===== src/rtl/mem_port_arbiter.sv =====
// Shares one memory port between instruction fetch and data load/store, with a read-response watchdog.
// Define MEM_PORT_ARB_RR_EN for round-robin tie-breaking; otherwise data always beats instr.
module mem_port_arbiter #(
  parameter int unsigned RSP_TIMEOUT = 16
) (
  input  logic        clk,
  input  logic        reset_n,
  input  logic        instr_req_i,
  input  logic [31:0] instr_addr_i,
  output logic        instr_gnt_o,
  output logic        instr_rvalid_o,
  output logic [31:0] instr_rdata_o,
  input  logic        data_req_i,
  input  logic [31:0] data_addr_i,
  input  logic [1:0]  data_byte_en_i,
  input  logic        data_wr_i,
  input  logic [31:0] data_wr_data_i,
  output logic        data_gnt_o,
  output logic        data_rvalid_o,
  output logic [31:0] data_rdata_o,
  output logic        mem_req_o,
  output logic [31:0] mem_addr_o,
  output logic [1:0]  mem_byte_en_o,
  output logic        mem_wr_o,
  output logic [31:0] mem_wr_data_o,
  input  logic        mem_gnt_i,
  input  logic        mem_rvalid_i,
  input  logic [31:0] mem_rd_data_i,
  output logic        timeout_o
);

  localparam logic [1:0] BE_WORD   = 2'b10;
  localparam logic       OWN_INSTR = 1'b0;
  localparam logic       OWN_DATA  = 1'b1;
  localparam logic [7:0] CNT_LAST  = 8'(RSP_TIMEOUT - 1);

  typedef enum logic [1:0] {IDLE, ISSUE, WAIT_RSP} state_t;

  state_t      r_state;
  state_t      w_next;
  logic        r_owner;
  logic [31:0] r_addr;
  logic [1:0]  r_byte_en;
  logic        r_wr;
  logic [31:0] r_wr_data;
  logic [7:0]  r_cnt;
  logic        r_timeout;
  logic        w_win_data;
  logic        w_latch;
  logic        w_gnt;
  logic        w_rsp;
  logic        w_to;
  logic [31:0] w_rdata;

`ifdef MEM_PORT_ARB_RR_EN
  logic r_last_owner;

  // On a tie the requester that did not win last time goes first.
  assign w_win_data = data_req_i && (!instr_req_i || (r_last_owner == OWN_INSTR));

  always_ff @(posedge clk or negedge reset_n) begin
    if (!reset_n) begin
      r_last_owner <= OWN_DATA;
    end else if (w_gnt) begin
      r_last_owner <= r_owner;
    end
  end
`else
  assign w_win_data = data_req_i;
`endif

  always_ff @(posedge clk or negedge reset_n) begin
    if (!reset_n) begin
      r_state <= IDLE;
    end else begin
      r_state <= w_next;
    end
  end

  always_comb begin
    w_next  = r_state;
    w_latch = 1'b0;
    w_gnt   = 1'b0;
    w_rsp   = 1'b0;
    w_to    = 1'b0;
    case (r_state)
      IDLE: begin
        if (instr_req_i || data_req_i) begin
          w_latch = 1'b1;
          w_next  = ISSUE;
        end
      end
      ISSUE: begin
        if (mem_gnt_i) begin
          w_gnt  = 1'b1;
          w_next = r_wr ? IDLE : WAIT_RSP;
        end
      end
      WAIT_RSP: begin
        // A response arriving on the last allowed cycle still counts as real data.
        w_to = !mem_rvalid_i && (r_cnt == CNT_LAST);
        if (mem_rvalid_i || w_to) begin
          w_rsp  = 1'b1;
          w_next = IDLE;
        end
      end
      default: w_next = IDLE;
    endcase
  end

  always_ff @(posedge clk or negedge reset_n) begin
    if (!reset_n) begin
      r_owner   <= OWN_INSTR;
      r_addr    <= '0;
      r_byte_en <= '0;
      r_wr      <= 1'b0;
      r_wr_data <= '0;
      r_cnt     <= '0;
      r_timeout <= 1'b0;
    end else begin
      if (w_latch) begin
        r_owner <= w_win_data;
        if (w_win_data) begin
          r_addr    <= data_addr_i;
          r_byte_en <= data_byte_en_i;
          r_wr      <= data_wr_i;
          r_wr_data <= data_wr_data_i;
        end else begin
          r_addr    <= instr_addr_i;
          r_byte_en <= BE_WORD;
          r_wr      <= 1'b0;
          r_wr_data <= '0;
        end
      end
      if (w_gnt) begin
        r_cnt <= '0;
      end else if (r_state == WAIT_RSP) begin
        r_cnt <= r_cnt + 8'd1;
      end
      if (w_to) begin
        r_timeout <= 1'b1;
      end
    end
  end

  assign w_rdata = (w_rsp && mem_rvalid_i) ? mem_rd_data_i : '0;

  assign mem_req_o      = (r_state == ISSUE);
  assign mem_addr_o     = r_addr;
  assign mem_byte_en_o  = r_byte_en;
  assign mem_wr_o       = r_wr;
  assign mem_wr_data_o  = r_wr_data;
  assign timeout_o      = r_timeout;

  assign instr_gnt_o    = w_gnt && (r_owner == OWN_INSTR);
  assign instr_rvalid_o = w_rsp && (r_owner == OWN_INSTR);
  assign instr_rdata_o  = (r_owner == OWN_INSTR) ? w_rdata : '0;
  assign data_gnt_o     = w_gnt && (r_owner == OWN_DATA);
  assign data_rvalid_o  = w_rsp && (r_owner == OWN_DATA);
  assign data_rdata_o   = (r_owner == OWN_DATA) ? w_rdata : '0;

endmodule

===== config.mk =====
export PLATFORM = ihp-sg13g2
export DESIGN_NAME = mem_port_arbiter
export DESIGN_NICKNAME = d
export VERILOG_FILES = /design/src/rtl/mem_port_arbiter.sv
export SDC_FILE = /design/constraint.sdc
export NUM_CORES = 1
export LEC_CHECK = 0
export ABC_CLOCK_PERIOD_IN_PS = 900
export BUFFER_PORTS_ARGS = -buffer_cell sg13g2_buf_4
export CAP_MARGIN = 20
export CORE_MARGIN = 20
export CORE_UTILIZATION = 35
export CTS_BUF_LIST = sg13g2_buf_8
export CTS_CLUSTER_DIAMETER = 120
export DETAILED_ROUTE_END_ITERATION = 6
export GPL_ROUTABILITY_DRIVEN = 0
export PLACE_DENSITY = 0.72
export SYNTH_ARGS = -nofsm -noshare
export SYNTH_HDL_FRONTEND = slang
export SYNTH_SLANG_ARGS = --single-unit
export TNS_END_PERCENT = 100

===== constraint.sdc =====
create_clock -name clk -period 0.9 [get_ports clk]
set_input_delay 0.09 -clock clk [delete_from_list [all_inputs] [get_ports clk]]
set_output_delay 0.09 -clock clk [all_outputs]
set_load 0.05 [all_outputs]

## Yosys cells after proc, flatten, opt, wreduce, memory -nomap -nowiden

Index checks and enable logic that the tools add are counted.

| storage, ports and cells | value |
|---|---|
| register bits | 79 |
| bits of input ports | 137 |
| output and inout bits | 137 |

| operators by class | value |
|---|---|
| $add $sub $neg | 1 |
| equal/unequal tests | 6 |
| mux-type cells | 21 |
| bitwise logic cells | 1 |
| reduce and logical (&&, ||, !) cells | 12 |

Operators by type and width:

| operator | count |
|---|---|
| $mux 32 | 5 |
| $mux 8 | 2 |
| $mux 2 | 5 |
| $add 8x1->8 const B | 1 |
| $eq 8x4->1 const B | 1 |
| $mux 1 | 8 |
| $logic_and 1x1->1 | 6 |
| $pmux 2 s3 | 1 |
| $ne 2x2->1 const B | 2 |
| $reduce_and 3->1 | 1 |
| $eq 2x1->1 const B | 1 |
| $eq 2x2->1 const B | 1 |
| $logic_not 2->1 | 1 |
| $logic_or 1x1->1 | 2 |
| $ne 2x1->1 const B | 1 |
| $reduce_bool 2->1 | 1 |
| $logic_not 1->1 | 1 |
| $not 1->1 | 1 |

## Logic depth before layout (Yosys ltp)

Gate-level depths: netlist (run 1).

| depth | value |
|---|---|
| word-level depth | 8 |
| gate-level depth with buffers | 6 |

## Worst setup path before layout (run 1)

Ideal clock, no wire load.

| timing | value |
|---|---|
| path kind | flip-flop to output port |
| start point | register r_cnt[1] |
| end point | output data_rvalid_o |
| arrival time | 1058 ps |
| path slack | -248 ps |
| stages on the path, launching flop included | 5 |
| path buffers | 1 |
| path through | dfrbpq_1 and4_1 buf_8 a21oi_1 nor3_1 |

| between the ends | value |
|---|---|
| longest elaborated chain between the ends | 6 |

Ends and longest elaborated chain:

| what | line | text |
|---|---|---|
| from (decl) | 46 | `logic [7:0] r_cnt;` |
| from (signal assigned) | 138 | `r_cnt <= r_cnt + 8'd1;` |
| $eq 8x4->1 | 101 | `w_to = !mem_rvalid_i && (r_cnt == CNT_LAST);` |
| $logic_and 1x1->1 | 101 |  |
| $logic_or 1x1->1 | 102 | `if (mem_rvalid_i \|\| w_to) begin` |
| $mux 1 | 102 |  |
| $mux 1 | 86 | `case (r_state)` |
| $logic_and 1x1->1 | 159 | `assign data_rvalid_o = w_rsp && (r_owner == OWN_DATA);` |
| to (decl) | 19 | `output logic data_rvalid_o,` |

No other way between the ends.

## Worst setup path after layout (run 1)

| timing | value |
|---|---|
| start point | register r_state[1] |
| end point | output instr_rdata_o[8] |

| between the ends | value |
|---|---|
| longest elaborated chain between the ends | 5 |

Ends and longest elaborated chain:

| what | line | text |
|---|---|---|
| from (decl) | 39 | `state_t r_state;` |
| from (signal assigned) | 76 | `r_state <= w_next;` |
| $eq 2x2->1 | 86 |  |
| $mux 1 | 86 |  |
| $logic_and 1x1->1 | 146 | `assign w_rdata = (w_rsp && mem_rvalid_i) ? mem_rd_data_i : '0;` |
| $mux 32 | 146 |  |
| $mux 32 | 157 | `assign instr_rdata_o = (r_owner == OWN_INSTR) ? w_rdata : '0;` |
| to (decl) | 12 | `output logic [31:0] instr_rdata_o,` |

No other way between the ends.

==> impl_table.tex, run 1 <==
\begin{tabular}{lr}
\hline
Metric & Value \\
\hline
\multicolumn{2}{l}{\textbf{Timing}} \\
\quad Total negative setup slack & -26.79 ns \\
\quad Post-layout min period & 1.17 ns \\
\quad Max Clk Rate & 857 MHz \\
\quad Total count of hold-check failures in the final report & 0 \\
\quad Post-route clock skew & 0.00542 ns \\
\quad Slew at the pin closest to its max-slew limit & 0.224 ns \\
\quad Number of max-fanout violations in the final report & 1 \\
\quad Final worst slack & -0.267 ns \\
\quad Worst slew margin & 0.911 \\
\quad Max Transition Viols Final & 0 \\
\quad Ratio of final minimum period to clock period & 1.30 \\
\quad Setup violation total in the final timing report & 146 \\
\quad Setup repair after global routing missed its margin & yes \\
\multicolumn{2}{l}{\textbf{Floorplan}} \\
\quad Tapcells inserted & 0 \\
\quad Die Span X & 182 um \\
\quad DIE AREA & 33000 um\^{}2 \\
\quad I/O pin count & 274 \\
\quad Std cell rows & 36 \\
\quad Starting density of the core & 0.365 \\
\quad Chip Height & 182 um \\
\quad Core region area & 19200 um\^{}2 \\
\multicolumn{2}{l}{\textbf{Synth}} \\
\quad Count of distinct cell types in the synthesized netlist & 25 \\
\quad Post-synthesis sequential area ratio & 0.552 \\
\quad Post-Synthesis Cells & 427 \\
\quad Register bit count reported by yosys & 79 \\
\quad Avg Cell Area, Syn & 16.4 um\^{}2 \\
\quad Post-synthesis instance area & 7010 um\^{}2 \\
\quad Cell accounting for the most synthesized area & dfrbpq\_1 \\
\quad Fraction of synthesized cell area taken by the top area cell type & 0.552 \\
\quad Primary flip-flop cell chosen by synthesis mapping & dfrbpq\_1 \\
\quad Yosys warning count & 1 \\
\quad Most frequent cell after synthesis & dfrbpq\_1 \\
\quad Synth cell count leaders & 79 x dfrbpq\_1, 70 x and2\_1, 40 x o21ai\_1 \\
\quad Net count of the mapped netlist & 564 \\
\quad Top area cells in the synthesized netlist & dfrbpq\_1 55\%, and2\_1 9.1\%, a22oi\_1 5.4\%, o21ai\_1 5.2\%, a21oi\_1 4.5\% \\
\multicolumn{2}{l}{\textbf{Global routing}} \\
\quad Via count of the first global-routing pass & 4411 \\
\quad Global routing Metal3 resource utilization & 0.138 \\
\quad Remaining global-route overflow & 0 \\
\quad Largest net degree at the start of global routing & 17 \\
\quad Total Routing Usage GR & 0.0972 \\
\quad Most crowded layer after global routing & Metal2 \\
\quad Number of antenna violations at the first check in global routing & 0 \\
\quad Metal4 usage & 0.00339 \\
\quad Metal2 track demand over resource in global routing & 0.263 \\
\quad Wire length of the first global-routing pass & 35300 um \\
\multicolumn{2}{l}{\textbf{Critical path}} \\
\quad Startpoint Class & flip-flop \\
\quad Worst path max stage delay & 0.23 ns \\
\quad Worst setup EP type & primary output \\
\quad Critical Path RT & 0.81 ns \\
\quad Data arrival time of the worst path & 1.08 ns \\
\quad Critical Path Fanout Max & 7 \\
\quad Cells along the critical path & nor2b\_2, and3\_2, buf\_2, and2\_2, buf\_8 \\
\quad Library cell contributing the largest single delay on the critical path & and3\_2 \\
\quad Startpoint-to-endpoint class of the critical path & flip-flop to primary output \\
\multicolumn{2}{l}{\textbf{Layout}} \\
\quad Share of post-route cells with drive strength above 1 & 0.530 \\
\quad Layout net count & 939 \\
\quad Count of inserted antenna diode cells & 0 \\
\quad Fraction of the core area covered by cells at the end of the flow & 0.701 \\
\quad Syn-to-layout area delta & 92.0\% \\
\quad Post-route insts no fill & 815 \\
\multicolumn{2}{l}{\textbf{Pwr}} \\
\quad Power density over the cells & 1350 nW/um\^{}2 \\
\quad Leak pwr & 535 nW \\
\quad VDD IR max & 0.0254 V \\
\quad Total chip power & 0.0182 W \\
\multicolumn{2}{l}{\textbf{Routing}} \\
\quad First-pass iteration count of the detailed router & 4 \\
\quad Overall via count from detail\_route & 4277 \\
\quad Antenna Violating Nets Remaining & 0 \\
\quad Iteration-0 DRC count of the detailed router & 175 \\
\quad Number of DRC violations after detailed routing & 0 \\
\quad Wire length per cell after detailed routing & 29.9 um \\
\quad Vias/cell & 5.25 \\
\quad Wire length reported by the detailed router & 24400 um \\
\multicolumn{2}{l}{\textbf{Clocking}} \\
\quad Number of buffers inserted during clock tree synthesis & 17 \\
\quad Clock latency of the later-clocked register in the worst-skew pair & 0.23 ns \\
\quad Clock net sink count & 79 \\
\quad Hold buffer count at cts & 0 \\
\quad Maximum count of clock buffers along a single path & 2 \\
\quad Register clock-pin slew on the reported worst setup and hold paths & 0.03 ns \\
\quad H-tree lvl count & 4 \\
\quad CTS tree & done \\
\quad Buffer cell driving the clock tree root & buf\_8 \\
\multicolumn{2}{l}{\textbf{Place}} \\
\quad Detailed-placement wirelength estimate & 19600 um \\
\quad Post-placement cell count & 750 \\
\quad Worst setup slack after placement & -0.198 ns \\
\quad Input/output buffers & 273 \\
\multicolumn{2}{l}{\textbf{Outcome}} \\
\quad Run status & complete, but fails checks \\
\quad Violations in the final reports & max-fanout violations, negative setup slack \\
\multicolumn{2}{l}{\textbf{Flow run}} \\
\quad Max capacitance violation total & 0 \\
\multicolumn{2}{l}{\textbf{Hold path}} \\
\quad Hold Path Class & input pin to flip-flop \\
\hline
\end{tabular}
==> final timing paths <==
kind / to / cells after the start / slack, ns / from
worst max-delay path: instr_rdata_o[8] / 5 / -0.27 / r_state[1]
worst min-delay path: mem_byte_en_o[1] / 3 / 0.02 / data_byte_en_i[1]
worst max register to register: r_cnt[7] / 10 / -0.23 / r_state[1]
worst min register to register: mem_addr_o[20] / 2 / 0.28 / mem_addr_o[20]
max in group asynchronous: mem_addr_o[18] / 3 / 0.43 / reset_n
min in group asynchronous: mem_addr_o[15] / 1 / 0.07 / reset_n
==> cell type report <==
type	instances	area, um^2
multi-input cells	277	2730
clock buffers	17	401
clock inverters	15	81.6
inverters	39	212
fillers	863	5740
repair buffers	388	6160
flip-flops and latches	79	3880
==> flip-flops by register name, summed over array words and instances, names as in the netlist <==
| name | count |
|---|---|
| mem_wr_o | 1 |
| r_owner | 1 |
| timeout_o | 1 |
| mem_byte_en_o | 2 |
| mem_addr_o | 32 |
| r_state | 2 |
| mem_wr_data_o | 32 |
| r_cnt | 8 |
==> kinds of logic after synthesis <==
logic type      synth area share
mux                      0.00259
flops                      0.552
simple gates               0.204
xor+xnor                 0.00414
compound gates             0.155
buf+inv                   0.0826
==> placed cells by master, fill, tap and decap left out <==
master / instances
a21o_1: 2
a21oi_1: 33
a21oi_2: 2
a22oi_1: 35
and2_1: 6
and2_2: 64
and3_1: 1
and3_2: 1
and4_2: 1
buf_1: 55
buf_16: 3
buf_2: 17
buf_4: 211
buf_8: 119
dfrbpq_1: 72
dfrbpq_2: 7
inv_1: 54
mux2_1: 1
nand2_1: 37
nand2b_1: 3
nand3_1: 2
nand3b_1: 2
nand4_1: 4
nor2_1: 1
nor2_2: 3
nor2b_1: 33
nor2b_2: 1
nor3_2: 2
nor4_2: 1
o21ai_1: 40
xnor2_1: 2
==> metrics by stage <==
step	area (um^2)	hold WS [ns]
3_3_place_gp	11600	0.253
2_1_floorplan	7270	0.187
4_1_cts	12900	0.0112
5_1_grt	13500	0.00962
3_5_place_dp	11600	0.256
6_report	13500	0.0205
==> timing repair <==
item | CTS | global route
pin swaps | 18 | 42
resized for setup | 92 | 55
setup buffers | 8 | 26
setup endpoints to repair | 140 | 147
==> per-layer routing <==
metal,vias up,wire length (um)
Metal1,2238,-
Metal3,64,9590
Metal4,0,458
Metal2,1975,14300
Metal5,-,0
==> power by group <==
group          switching [W]  total, W  internal, W
logic                0.00468   0.00849      0.00381
clock network       0.000979   0.00240      0.00142
registers           0.000526   0.00726      0.00673
==> worst max-delay path, delay by kind of cell (launching register included) <==
kind	cells	cell delay, ns
AND/OR/NAND/NOR	3	0.45
buffers and inverters	2	0.21
flip-flops	1	0.18
Power figures use the tool's default switching activity.
==> run 2: changes to the inputs <==
--- a/config.mk
+++ b/config.mk
@@ -9,12 +9,12 @@
 export BUFFER_PORTS_ARGS = -buffer_cell sg13g2_buf_4
 export CAP_MARGIN = 20
 export CORE_MARGIN = 20
-export CORE_UTILIZATION = 35
+export CORE_UTILIZATION = 41
 export CTS_BUF_LIST = sg13g2_buf_8
 export CTS_CLUSTER_DIAMETER = 120
 export DETAILED_ROUTE_END_ITERATION = 6
 export GPL_ROUTABILITY_DRIVEN = 0
-export PLACE_DENSITY = 0.72
+export PLACE_DENSITY = 0.82
 export SYNTH_ARGS = -nofsm -noshare
 export SYNTH_HDL_FRONTEND = slang
 export SYNTH_SLANG_ARGS = --single-unit
==> constraint.sdc (replaced) <==
create_clock -name clk -period 0.9 [get_ports clk]
set_input_delay 0.135 -clock clk [delete_from_list [all_inputs] [get_ports clk]]
set_output_delay 0.135 -clock clk [all_outputs]
set_load 0.05 [all_outputs]
==> run 2 against run 1 <==
Compared with the run above:
- the run still ends with max-fanout violations, negative setup slack unresolved
- cell area shrank 3.2%
- total power fell by 2.8%
- count of clock-buffer cells in the layout did not move
- die area down 12%
- worst hold slack better by 0.067 ns
- sequential share of layout area increased by 0.94 points
- via count is 3.1% higher
- final cell count decreased by 0.98%
- largest power group unchanged
- highest routed layer unchanged
==> impl_table.tex, run 2 (synthesized netlist as in run 1, its figures left out) <==
\begin{tabular}{lr}
\hline
Metric & Value \\
\hline
\multicolumn{2}{l}{\textbf{Critical path}} \\
\quad Number of cells traversed by the worst register-to-register path & 8 (was 10) \\
\quad Startpoint Class & flip-flop (unchanged) \\
\quad Reg2reg end & r\_cnt[2] (was r\_cnt[7]) \\
\quad Launch instance of the worst register-to-register path & r\_state[1] (unchanged) \\
\quad Data arrival time of the worst path & 1.06 ns (was 1.08 ns) \\
\quad Critical Path RT & 0.76 ns (was 0.81 ns) \\
\quad Critical Path Fanout Max & 8 (was 7) \\
\quad R2R setup slack & -0.21 ns (was -0.23 ns) \\
\quad Startpoint-to-endpoint class of the critical path & flip-flop to primary output (unchanged) \\
\quad Worst setup EP type & primary output (unchanged) \\
\multicolumn{2}{l}{\textbf{Floorplan}} \\
\quad Core region area & 16300 um\^{}2 (was 19200 um\^{}2) \\
\quad Tapcells inserted & 0 (unchanged) \\
\quad Starting density of the core & 0.430 (was 0.365) \\
\quad Die Span X & 171 um (was 182 um) \\
\quad Chip Height & 171 um (was 182 um) \\
\quad DIE AREA & 29200 um\^{}2 (was 33000 um\^{}2) \\
\quad I/O pin count & 274 (unchanged) \\
\quad Std cell rows & 33 (was 36) \\
\multicolumn{2}{l}{\textbf{Routing}} \\
\quad Wire length per cell after detailed routing & 30.7 um (was 29.9 um) \\
\quad Iteration-0 DRC count of the detailed router & 274 (was 175) \\
\quad Overall via count from detail\_route & 4410 (was 4277) \\
\quad Antenna Violating Nets Remaining & 0 (unchanged) \\
\quad Wire length reported by the detailed router & 24800 um (was 24400 um) \\
\quad First-pass iteration count of the detailed router & 4 (unchanged) \\
\quad Vias/cell & 5.46 (was 5.25) \\
\quad Number of DRC violations after detailed routing & 0 (unchanged) \\
\multicolumn{2}{l}{\textbf{Clocking}} \\
\quad Clock latency of the later-clocked register in the worst-skew pair & 0.22 ns (was 0.23 ns) \\
\quad H-tree lvl count & 4 (unchanged) \\
\quad Number of buffers inserted during clock tree synthesis & 17 (unchanged) \\
\quad Clock net sink count & 79 (unchanged) \\
\quad Hold buffer count at cts & 0 (unchanged) \\
\quad Maximum count of clock buffers along a single path & 2 (unchanged) \\
\quad Buffer cell driving the clock tree root & buf\_8 (unchanged) \\
\quad CTS tree & done (unchanged) \\
\quad Register clock-pin slew on the reported worst setup and hold paths & 0.03 ns (about the same) \\
\multicolumn{2}{l}{\textbf{Global routing}} \\
\quad Wire length of the first global-routing pass & 35100 um (was 35300 um) \\
\quad Number of antenna violations at the first check in global routing & 0 (unchanged) \\
\quad Total Routing Usage GR & 0.112 (was 0.0972) \\
\quad Via count of the first global-routing pass & 4340 (was 4411) \\
\quad Remaining global-route overflow & 0 (unchanged) \\
\quad Largest net degree at the start of global routing & 17 (unchanged) \\
\multicolumn{2}{l}{\textbf{Layout}} \\
\quad Syn-to-layout area delta & 85.8\% (was 92.0\%) \\
\quad Most frequent cells in the layout & 230 x buf\_4, 92 x buf\_8, 74 x dfrbpq\_1, 66 x and2\_2, 54 x inv\_1 (was 211 x buf\_4, 119 x buf\_8, 72 x dfrbpq\_1, 64 x and2\_2, 55 x buf\_1) \\
\quad Fraction of the core area covered by cells at the end of the flow & 0.800 (was 0.701) \\
\quad Count of inserted antenna diode cells & 0 (unchanged) \\
\quad Layout fillers & 631 (was 863) \\
\quad Leading cell type in the layout, fill and taps excluded & buf\_4 (unchanged) \\
\quad Layout net count & 931 (was 939) \\
\quad Share of post-route cells with drive strength above 1 & 0.528 (was 0.530) \\
\multicolumn{2}{l}{\textbf{Timing}} \\
\quad Max Transition Viols Final & 0 (unchanged) \\
\quad Post-layout min period & 1.19 ns (was 1.17 ns) \\
\quad Final worst slack & -0.293 ns (was -0.267 ns) \\
\quad Ratio of final minimum period to clock period & 1.33 (was 1.30) \\
\quad Slew at the pin closest to its max-slew limit & 0.219 ns (was 0.224 ns) \\
\quad Post-route clock skew & 0.00197 ns (was 0.00542 ns) \\
\quad Total count of hold-check failures in the final report & 0 (unchanged) \\
\quad Total negative setup slack & -26.62 ns (was -26.79 ns) \\
\quad Worst Hold Slack & 0.0876 ns (was 0.0205 ns) \\
\quad Worst slew margin & 0.913 (was 0.911) \\
\quad Setup repair after global routing missed its margin & yes (unchanged) \\
\quad Setup violation total in the final timing report & 143 (was 146) \\
\quad Max Clk Rate & 838 MHz (was 857 MHz) \\
\quad Number of max-fanout violations in the final report & 1 (unchanged) \\
\multicolumn{2}{l}{\textbf{Hold path}} \\
\quad Worst Hold End & mem\_wr\_data\_o[16] (was mem\_byte\_en\_o[1]) \\
\quad Depth of the worst hold-timing path & 3 (unchanged) \\
\quad Hold Path Class & input pin to flip-flop (unchanged) \\
\quad Start point of the worst min-delay path & data\_wr\_data\_i[16] (was data\_byte\_en\_i[1]) \\
\multicolumn{2}{l}{\textbf{Flow run}} \\
\quad Max capacitance violation total & 0 (unchanged) \\
\multicolumn{2}{l}{\textbf{Outcome}} \\
\quad Violations in the final reports & max-fanout violations, negative setup slack (unchanged) \\
\quad Run status & complete, but fails checks (unchanged) \\
\multicolumn{2}{l}{\textbf{Pwr}} \\
\quad VDD IR max & 0.0180 V (was 0.0254 V) \\
\quad Power density over the cells & 1350 nW/um\^{}2 (about the same) \\
\quad Leak pwr & 375 nW (was 535 nW) \\
\multicolumn{2}{l}{\textbf{Place}} \\
\quad Detailed-placement wirelength estimate & 19800 um (was 19600 um) \\
\quad Input/output buffers & 273 (unchanged) \\
\quad Worst setup slack after placement & -0.136 ns (was -0.198 ns) \\
\hline
\end{tabular}
## run 2: layout make-up
cell class | instances | area (um^2) | area share
inverters | 39 | 212 | 0.0163
clock buffers | 17 | 401 | 0.0308
clock inverters | 15 | 81.6 | 0.00627
flip-flops and latches | 79 | 3880 | 0.298
multi-input cells | 277 | 2730 | 0.209
repair buffers | 380 | 5730 | 0.440
## run 2: per-stage QoR
step / cells / power, W / cell area, um^2
final: 807 / 0.0177 / 13000
after global routing: 807 / 0.0183 / 13000
after CTS: 800 / 0.0176 / 13000
after detailed placement: 764 / 0.0149 / 11900
after global placement: 764 / 0.0147 / 11900
after floorplan: 427 / 0.0113 / 7270
## run 2: critical path, stage by stage, from the launching register on
cell	delay, ns
dfrbpq_2	0.18
nor2b_2	0.11
and3_2	0.17
buf_8	0.10
buf_8	0.08
and2_2	0.11
buf_8	0.09
## run 2: per-layer routing
metal   global-route usage  wire length [um]  part of all wire  up-vias
Metal1                   -                 -                 -     2225
Metal2               0.310             14200              0.57     2090
Metal3               0.155              9950              0.40       95
Metal4             0.00110               604             0.024        0
Metal5                   0                 0                 0        -
## run 2: report_power, final
group | total (W) | switching, W | internal (W)
combinational | 0.00799 | 0.00462 | 0.00337
sequential | 0.00726 | 0.000527 | 0.00673
clock | 0.00240 | 0.000977 | 0.00142
total | 0.0177 | 0.00613 | 0.0115
## run 2: repair_timing
action / in CTS / in global routing
gates resized for setup: 68 / 7
setup endpoints to repair: 140 / 147
setup buffers: 4 / 7
pin swaps: 7 / 8
hold endpoints to repair: 0 / 0
## run 2: worst max-delay path by stage
| stage | slack [ns] | cells after the start | to | from |
|---|---|---|---|---|
| floorplan | -0.08 | 5 | data_rdata_o[10] | r_state[1] |
| global route | -0.37 | 6 | instr_rdata_o[20] | r_state[1] |
| CTS | -0.29 | 6 | instr_rdata_o[20] | r_state[1] |
| detailed placement | -0.14 | 6 | mem_wr_data_o[12] | r_state[0] |
| global placement | -0.09 | 6 | mem_wr_data_o[28] | r_state[0] |
| finish | -0.29 | 6 | instr_rdata_o[15] | r_state[1] |
==> run 3: changes to the inputs <==
--- a/config.mk
+++ b/config.mk
@@ -5,16 +5,17 @@
 export SDC_FILE = /design/constraint.sdc
 export NUM_CORES = 1
 export LEC_CHECK = 0
+export ABC_AREA = 1
 export ABC_CLOCK_PERIOD_IN_PS = 900
 export BUFFER_PORTS_ARGS = -buffer_cell sg13g2_buf_4
 export CAP_MARGIN = 20
 export CORE_MARGIN = 20
-export CORE_UTILIZATION = 41
+export CORE_UTILIZATION = 42
 export CTS_BUF_LIST = sg13g2_buf_8
 export CTS_CLUSTER_DIAMETER = 120
 export DETAILED_ROUTE_END_ITERATION = 6
 export GPL_ROUTABILITY_DRIVEN = 0
-export PLACE_DENSITY = 0.82
+export PLACE_DENSITY = 0.83
 export SYNTH_ARGS = -nofsm -noshare
 export SYNTH_HDL_FRONTEND = slang
 export SYNTH_SLANG_ARGS = --single-unit
==> run 3 against run 2 <==
Compared with the run above:
- combinational power up 30%
- register-to-register slack got worse by 0.06 ns
- sequential power rose by 4.1%
- highest routed layer is now Metal5
- utilization rose by 6.7 points
- the flow still finishes with violations (max-fanout violations, negative setup slack)
- wire length up 18%
- critical path depth up 2
==> impl_table.tex, run 3 <==
\begin{tabular}{lr}
\hline
Metric & Value \\
\hline
\multicolumn{2}{l}{\textbf{Routing}} \\
\quad First-pass iteration count of the detailed router & 4 (unchanged) \\
\quad Vias/cell & 5.68 (was 5.46) \\
\quad Antenna Violating Nets Remaining & 0 (unchanged) \\
\quad Routed length on Metal4 & 1420 um (was 604 um) \\
\quad Overall via count from detail\_route & 5149 (was 4410) \\
\quad Number of DRC violations after detailed routing & 0 (unchanged) \\
\quad Wire length per cell after detailed routing & 32.2 um (was 30.7 um) \\
\quad Iteration-0 DRC count of the detailed router & 289 (was 274) \\
\quad Wire length reported by the detailed router & 29200 um (was 24800 um) \\
\quad Routed Metal2 length & 15200 um (was 14200 um) \\
\quad Routed wire length on Metal3 & 12500 um (was 9950 um) \\
\multicolumn{2}{l}{\textbf{Layout}} \\
\quad Leading cell type in the layout, fill and taps excluded & buf\_4 (unchanged) \\
\quad Count of inserted antenna diode cells & 0 (unchanged) \\
\quad Syn-to-layout area delta & 98.6\% (was 85.8\%) \\
\quad Layout fillers & 465 (was 631) \\
\quad Most frequent cells in the layout & 215 x buf\_4, 122 x buf\_8, 106 x o21ai\_1, 88 x inv\_1, 73 x dfrbpq\_1 (was 230 x buf\_4, 92 x buf\_8, 74 x dfrbpq\_1, 66 x and2\_2, 54 x inv\_1) \\
\quad Fraction of the core area covered by cells at the end of the flow & 0.867 (was 0.800) \\
\quad Layout net count & 1031 (was 931) \\
\quad Share of post-route cells with drive strength above 1 & 0.546 (was 0.528) \\
\quad Post-Layout Inst Area & 14800 um\^{}2 (was 13000 um\^{}2) \\
\multicolumn{2}{l}{\textbf{Timing}} \\
\quad Setup repair after global routing missed its margin & yes (unchanged) \\
\quad Post-layout min period & 1.26 ns (was 1.19 ns) \\
\quad Final worst slack & -0.357 ns (was -0.293 ns) \\
\quad Slew at the pin closest to its max-slew limit & 0.242 ns (was 0.219 ns) \\
\quad Post-route clock skew & 0.00786 ns (was 0.00197 ns) \\
\quad Number of max-fanout violations in the final report & 1 (unchanged) \\
\quad Total count of hold-check failures in the final report & 0 (unchanged) \\
\quad Ratio of final minimum period to clock period & 1.40 (was 1.33) \\
\quad Max Clk Rate & 795 MHz (was 838 MHz) \\
\quad Max Transition Viols Final & 0 (unchanged) \\
\quad Setup violation total in the final timing report & 145 (was 143) \\
\quad Worst slew margin & 0.904 (was 0.913) \\
\multicolumn{2}{l}{\textbf{Hold path}} \\
\quad Hold Path Class & input pin to flip-flop (unchanged) \\
\quad Worst Hold End & mem\_wr\_data\_o[0] (was mem\_wr\_data\_o[16]) \\
\quad Depth of the worst hold-timing path & 3 (unchanged) \\
\quad Start point of the worst min-delay path & data\_wr\_data\_i[0] (was data\_wr\_data\_i[16]) \\
\multicolumn{2}{l}{\textbf{Synth}} \\
\quad Cell accounting for the most synthesized area & dfrbpq\_1 (unchanged) \\
\quad Area share of and/or/nand/nor cells after synthesis & 0.238 (was 0.204) \\
\quad Net count of the mapped netlist & 649 (was 564) \\
\quad Fraction of synthesized cell area in xor and xnor cells & 0 (was 0.00414) \\
\quad Most frequent cell after synthesis & o21ai\_1 (was dfrbpq\_1) \\
\quad Post-Synthesis Cells & 512 (was 427) \\
\quad Synth cell count leaders & 106 x o21ai\_1, 80 x inv\_1, 79 x dfrbpq\_1 (was 79 x dfrbpq\_1, 70 x and2\_1, 40 x o21ai\_1) \\
\quad Share of synthesized area spent on multiplexers & 0 (was 0.00259) \\
\quad Count of distinct cell types in the synthesized netlist & 21 (was 25) \\
\quad Yosys warning count & 1 (unchanged) \\
\quad Post-synthesis instance area & 7460 um\^{}2 (was 7010 um\^{}2) \\
\quad Main combinational cell family by area after synthesis & simple AND/OR/NAND/NOR gates (unchanged) \\
\quad Register bit count reported by yosys & 79 (unchanged) \\
\quad Top area cells in the synthesized netlist & dfrbpq\_1 52\%, o21ai\_1 13\%, nor3\_1 8.1\%, inv\_1 5.8\%, nand2\_1 5.7\% (was dfrbpq\_1 55\%, and2\_1 9.1\%, a22oi\_1 5.4\%, o21ai\_1 5.2\%, a21oi\_1 4.5\%) \\
\quad Post-synthesis sequential area ratio & 0.519 (was 0.552) \\
\quad Area fraction in compound gates after synthesis & 0.138 (was 0.155) \\
\quad Primary flip-flop cell chosen by synthesis mapping & dfrbpq\_1 (unchanged) \\
\quad Avg Cell Area, Syn & 14.6 um\^{}2 (was 16.4 um\^{}2) \\
\quad Fraction of synthesized cell area taken by the top area cell type & 0.519 (was 0.552) \\
\multicolumn{2}{l}{\textbf{Floorplan}} \\
\quad Chip Height & 173 um (was 171 um) \\
\quad Starting density of the core & 0.437 (was 0.430) \\
\quad Std cell rows & 34 (was 33) \\
\quad I/O pin count & 274 (unchanged) \\
\quad Die Span X & 173 um (was 171 um) \\
\quad Core region area & 17100 um\^{}2 (was 16300 um\^{}2) \\
\quad Tapcells inserted & 0 (unchanged) \\
\quad DIE AREA & 30000 um\^{}2 (was 29200 um\^{}2) \\
\multicolumn{2}{l}{\textbf{Critical path}} \\
\quad Worst setup EP type & primary output (unchanged) \\
\quad Library cell contributing the largest single delay on the critical path & dfrbpq\_2 (unchanged) \\
\quad Number of cells traversed by the worst register-to-register path & 9 (was 8) \\
\quad Startpoint-to-endpoint class of the critical path & flip-flop to primary output (unchanged) \\
\quad Critical Path Fanout Max & 7 (was 8) \\
\quad Reg2reg end & mem\_wr\_data\_o[7] (was r\_cnt[2]) \\
\quad R2R setup slack & -0.27 ns (was -0.21 ns) \\
\quad Launch instance of the worst register-to-register path & r\_state[1] (unchanged) \\
\quad Cells along the critical path & inv\_4, nand2\_2, inv\_4, nand2\_2, buf\_8, buf\_16, nor3\_2, buf\_8 (was nor2b\_2, and3\_2, buf\_8, buf\_8, and2\_2, buf\_8) \\
\quad Gate family responsible for the most delay along the worst path & buffers and inverters (was simple AND/OR/NAND/NOR gates) \\
\quad Worst path max stage delay & 0.19 ns (was 0.18 ns) \\
\quad Data arrival time of the worst path & 1.12 ns (was 1.06 ns) \\
\quad Startpoint Class & flip-flop (unchanged) \\
\quad Count of buffering cells on the critical path with inverters included & 5 (was 3) \\
\quad Critical Path RT & 0.76 ns (about the same) \\
\quad Critical Path Source & r\_state[0] (was r\_state[1]) \\
\multicolumn{2}{l}{\textbf{Clocking}} \\
\quad H-tree lvl count & 4 (unchanged) \\
\quad Number of buffers inserted during clock tree synthesis & 17 (unchanged) \\
\quad CTS tree & done (unchanged) \\
\quad Register clock-pin slew on the reported worst setup and hold paths & 0.03 ns (about the same) \\
\quad Buffer cell driving the clock tree root & buf\_8 (unchanged) \\
\quad Clock net sink count & 79 (unchanged) \\
\quad Hold buffer count at cts & 0 (unchanged) \\
\quad Maximum count of clock buffers along a single path & 2 (unchanged) \\
\quad Clock latency of the later-clocked register in the worst-skew pair & 0.23 ns (was 0.22 ns) \\
\multicolumn{2}{l}{\textbf{Place}} \\
\quad Worst setup slack after placement & -0.141 ns (was -0.136 ns) \\
\quad Detailed-placement wirelength estimate & 21000 um (was 19800 um) \\
\quad Placement Cell Area & 12900 um\^{}2 (was 11900 um\^{}2) \\
\quad Input/output buffers & 273 (unchanged) \\
\multicolumn{2}{l}{\textbf{Outcome}} \\
\quad Run status & complete, but fails checks (unchanged) \\
\quad Violations in the final reports & max-fanout violations, negative setup slack (unchanged) \\
\multicolumn{2}{l}{\textbf{Global routing}} \\
\quad Remaining global-route overflow & 0 (unchanged) \\
\quad Total Routing Usage GR & 0.123 (was 0.112) \\
\quad Largest net degree at the start of global routing & 17 (unchanged) \\
\quad Number of antenna violations at the first check in global routing & 0 (unchanged) \\
\quad Via count of the first global-routing pass & 5054 (was 4340) \\
\quad Wire length of the first global-routing pass & 40800 um (was 35100 um) \\
\multicolumn{2}{l}{\textbf{Pwr}} \\
\quad Leak pwr & 362 nW (was 375 nW) \\
\quad VDD IR max & 0.0276 V (was 0.0180 V) \\
\quad Power density over the cells & 1380 nW/um\^{}2 (was 1350 nW/um\^{}2) \\
\quad Total chip power & 0.0204 W (was 0.0177 W) \\
\multicolumn{2}{l}{\textbf{Flow run}} \\
\quad Max capacitance violation total & 0 (unchanged) \\
\hline
\end{tabular}
run 3: cell types whose count changed in the layout (fill, tap and decap cells not counted), moves of 7 or more:
| cell | previous run | this run |
|---|---|---|
| a21oi_1 | 34 | 3 |
| a22oi_1 | 35 | 1 |
| and2_2 | 66 | 0 |
| buf_16 | 1 | 11 |
| buf_4 | 230 | 215 |
| buf_8 | 92 | 122 |
| inv_1 | 54 | 88 |
| nand2_1 | 37 | 44 |
| nand2_2 | 0 | 37 |
| nand2b_1 | 3 | 34 |
| nor2b_1 | 32 | 0 |
| nor3_2 | 2 | 67 |
| o21ai_1 | 40 | 106 |
run 3: how the worst max path moves through the flow:
stage                                    to  slack (ns)  cells past startpoint
final                      data_rdata_o[18]       -0.36                      8
after CTS                 instr_rdata_o[29]       -0.31                      8
after global routing       data_rdata_o[18]       -0.40                      8
after floorplan             data_rdata_o[0]       -0.14                      7
after global placement    mem_wr_data_o[22]       -0.06                      7
after detailed placement  mem_wr_data_o[17]       -0.14                      7
run 3: worst min-delay path: cells and delay by family:
family          cells  cell delay (ns)
compound gates      1             0.04
buf+inv             1             0.06
simple gates        1             0.03
run 3: cell families after synthesis:
| kind of cell | count (synthesis) |
|---|---|
| AO/OA/AOI/OAI | 113 |
| buffers and inverters | 117 |
| AND/OR/NAND/NOR | 203 |
| flip-flops | 79 |
run 3: repair_timing:
action | in CTS | in global routing
pin swaps | 17 | 27
setup endpoints to repair | 138 | 146
endpoints found under the hold margin | 0 | 0
gates resized for setup | 126 | 35
setup buffers | 9 | 12
run 3: final cells by class:
type / count / area (um^2) / share of cell area
clock inverters: 14 / 76.2 / 0.00514
multi-input cells: 316 / 3380 / 0.228
flip-flops and latches: 79 / 3880 / 0.262
clock buffers: 17 / 401 / 0.0271
inverters: 82 / 468 / 0.0316
repair buffers: 398 / 6620 / 0.447
run 3: per-stage QoR:
| step | setup TNS [ns] | cells | hold WS, ns |
|---|---|---|---|
| final | -33.17 | 906 | 0.0659 |
| after global routing | -40.20 | 906 | 0.0516 |
| after CTS | -25.16 | 898 | 0.0545 |
| after detailed placement | -9.55 | 859 | 0.280 |
| after global placement | -4.73 | 859 | 0.278 |
| after floorplan | -7.57 | 512 | 0.228 |
run 3: report_power, final:
group | internal, W | switching [W]
sequential | 0.00693 | 0.000639
combinational | 0.00452 | 0.00589
clock | 0.00142 | 0.00101
total | 0.0129 | 0.00754
run 3: routing by layer:
layer	global-route usage	share of wire	vias to the layer above
Metal3	0.184	0.43	212
Metal4	0.00374	0.049	2
Metal5	0	0.00024	-
Metal1	-	-	2494
Metal2	0.320	0.52	2441
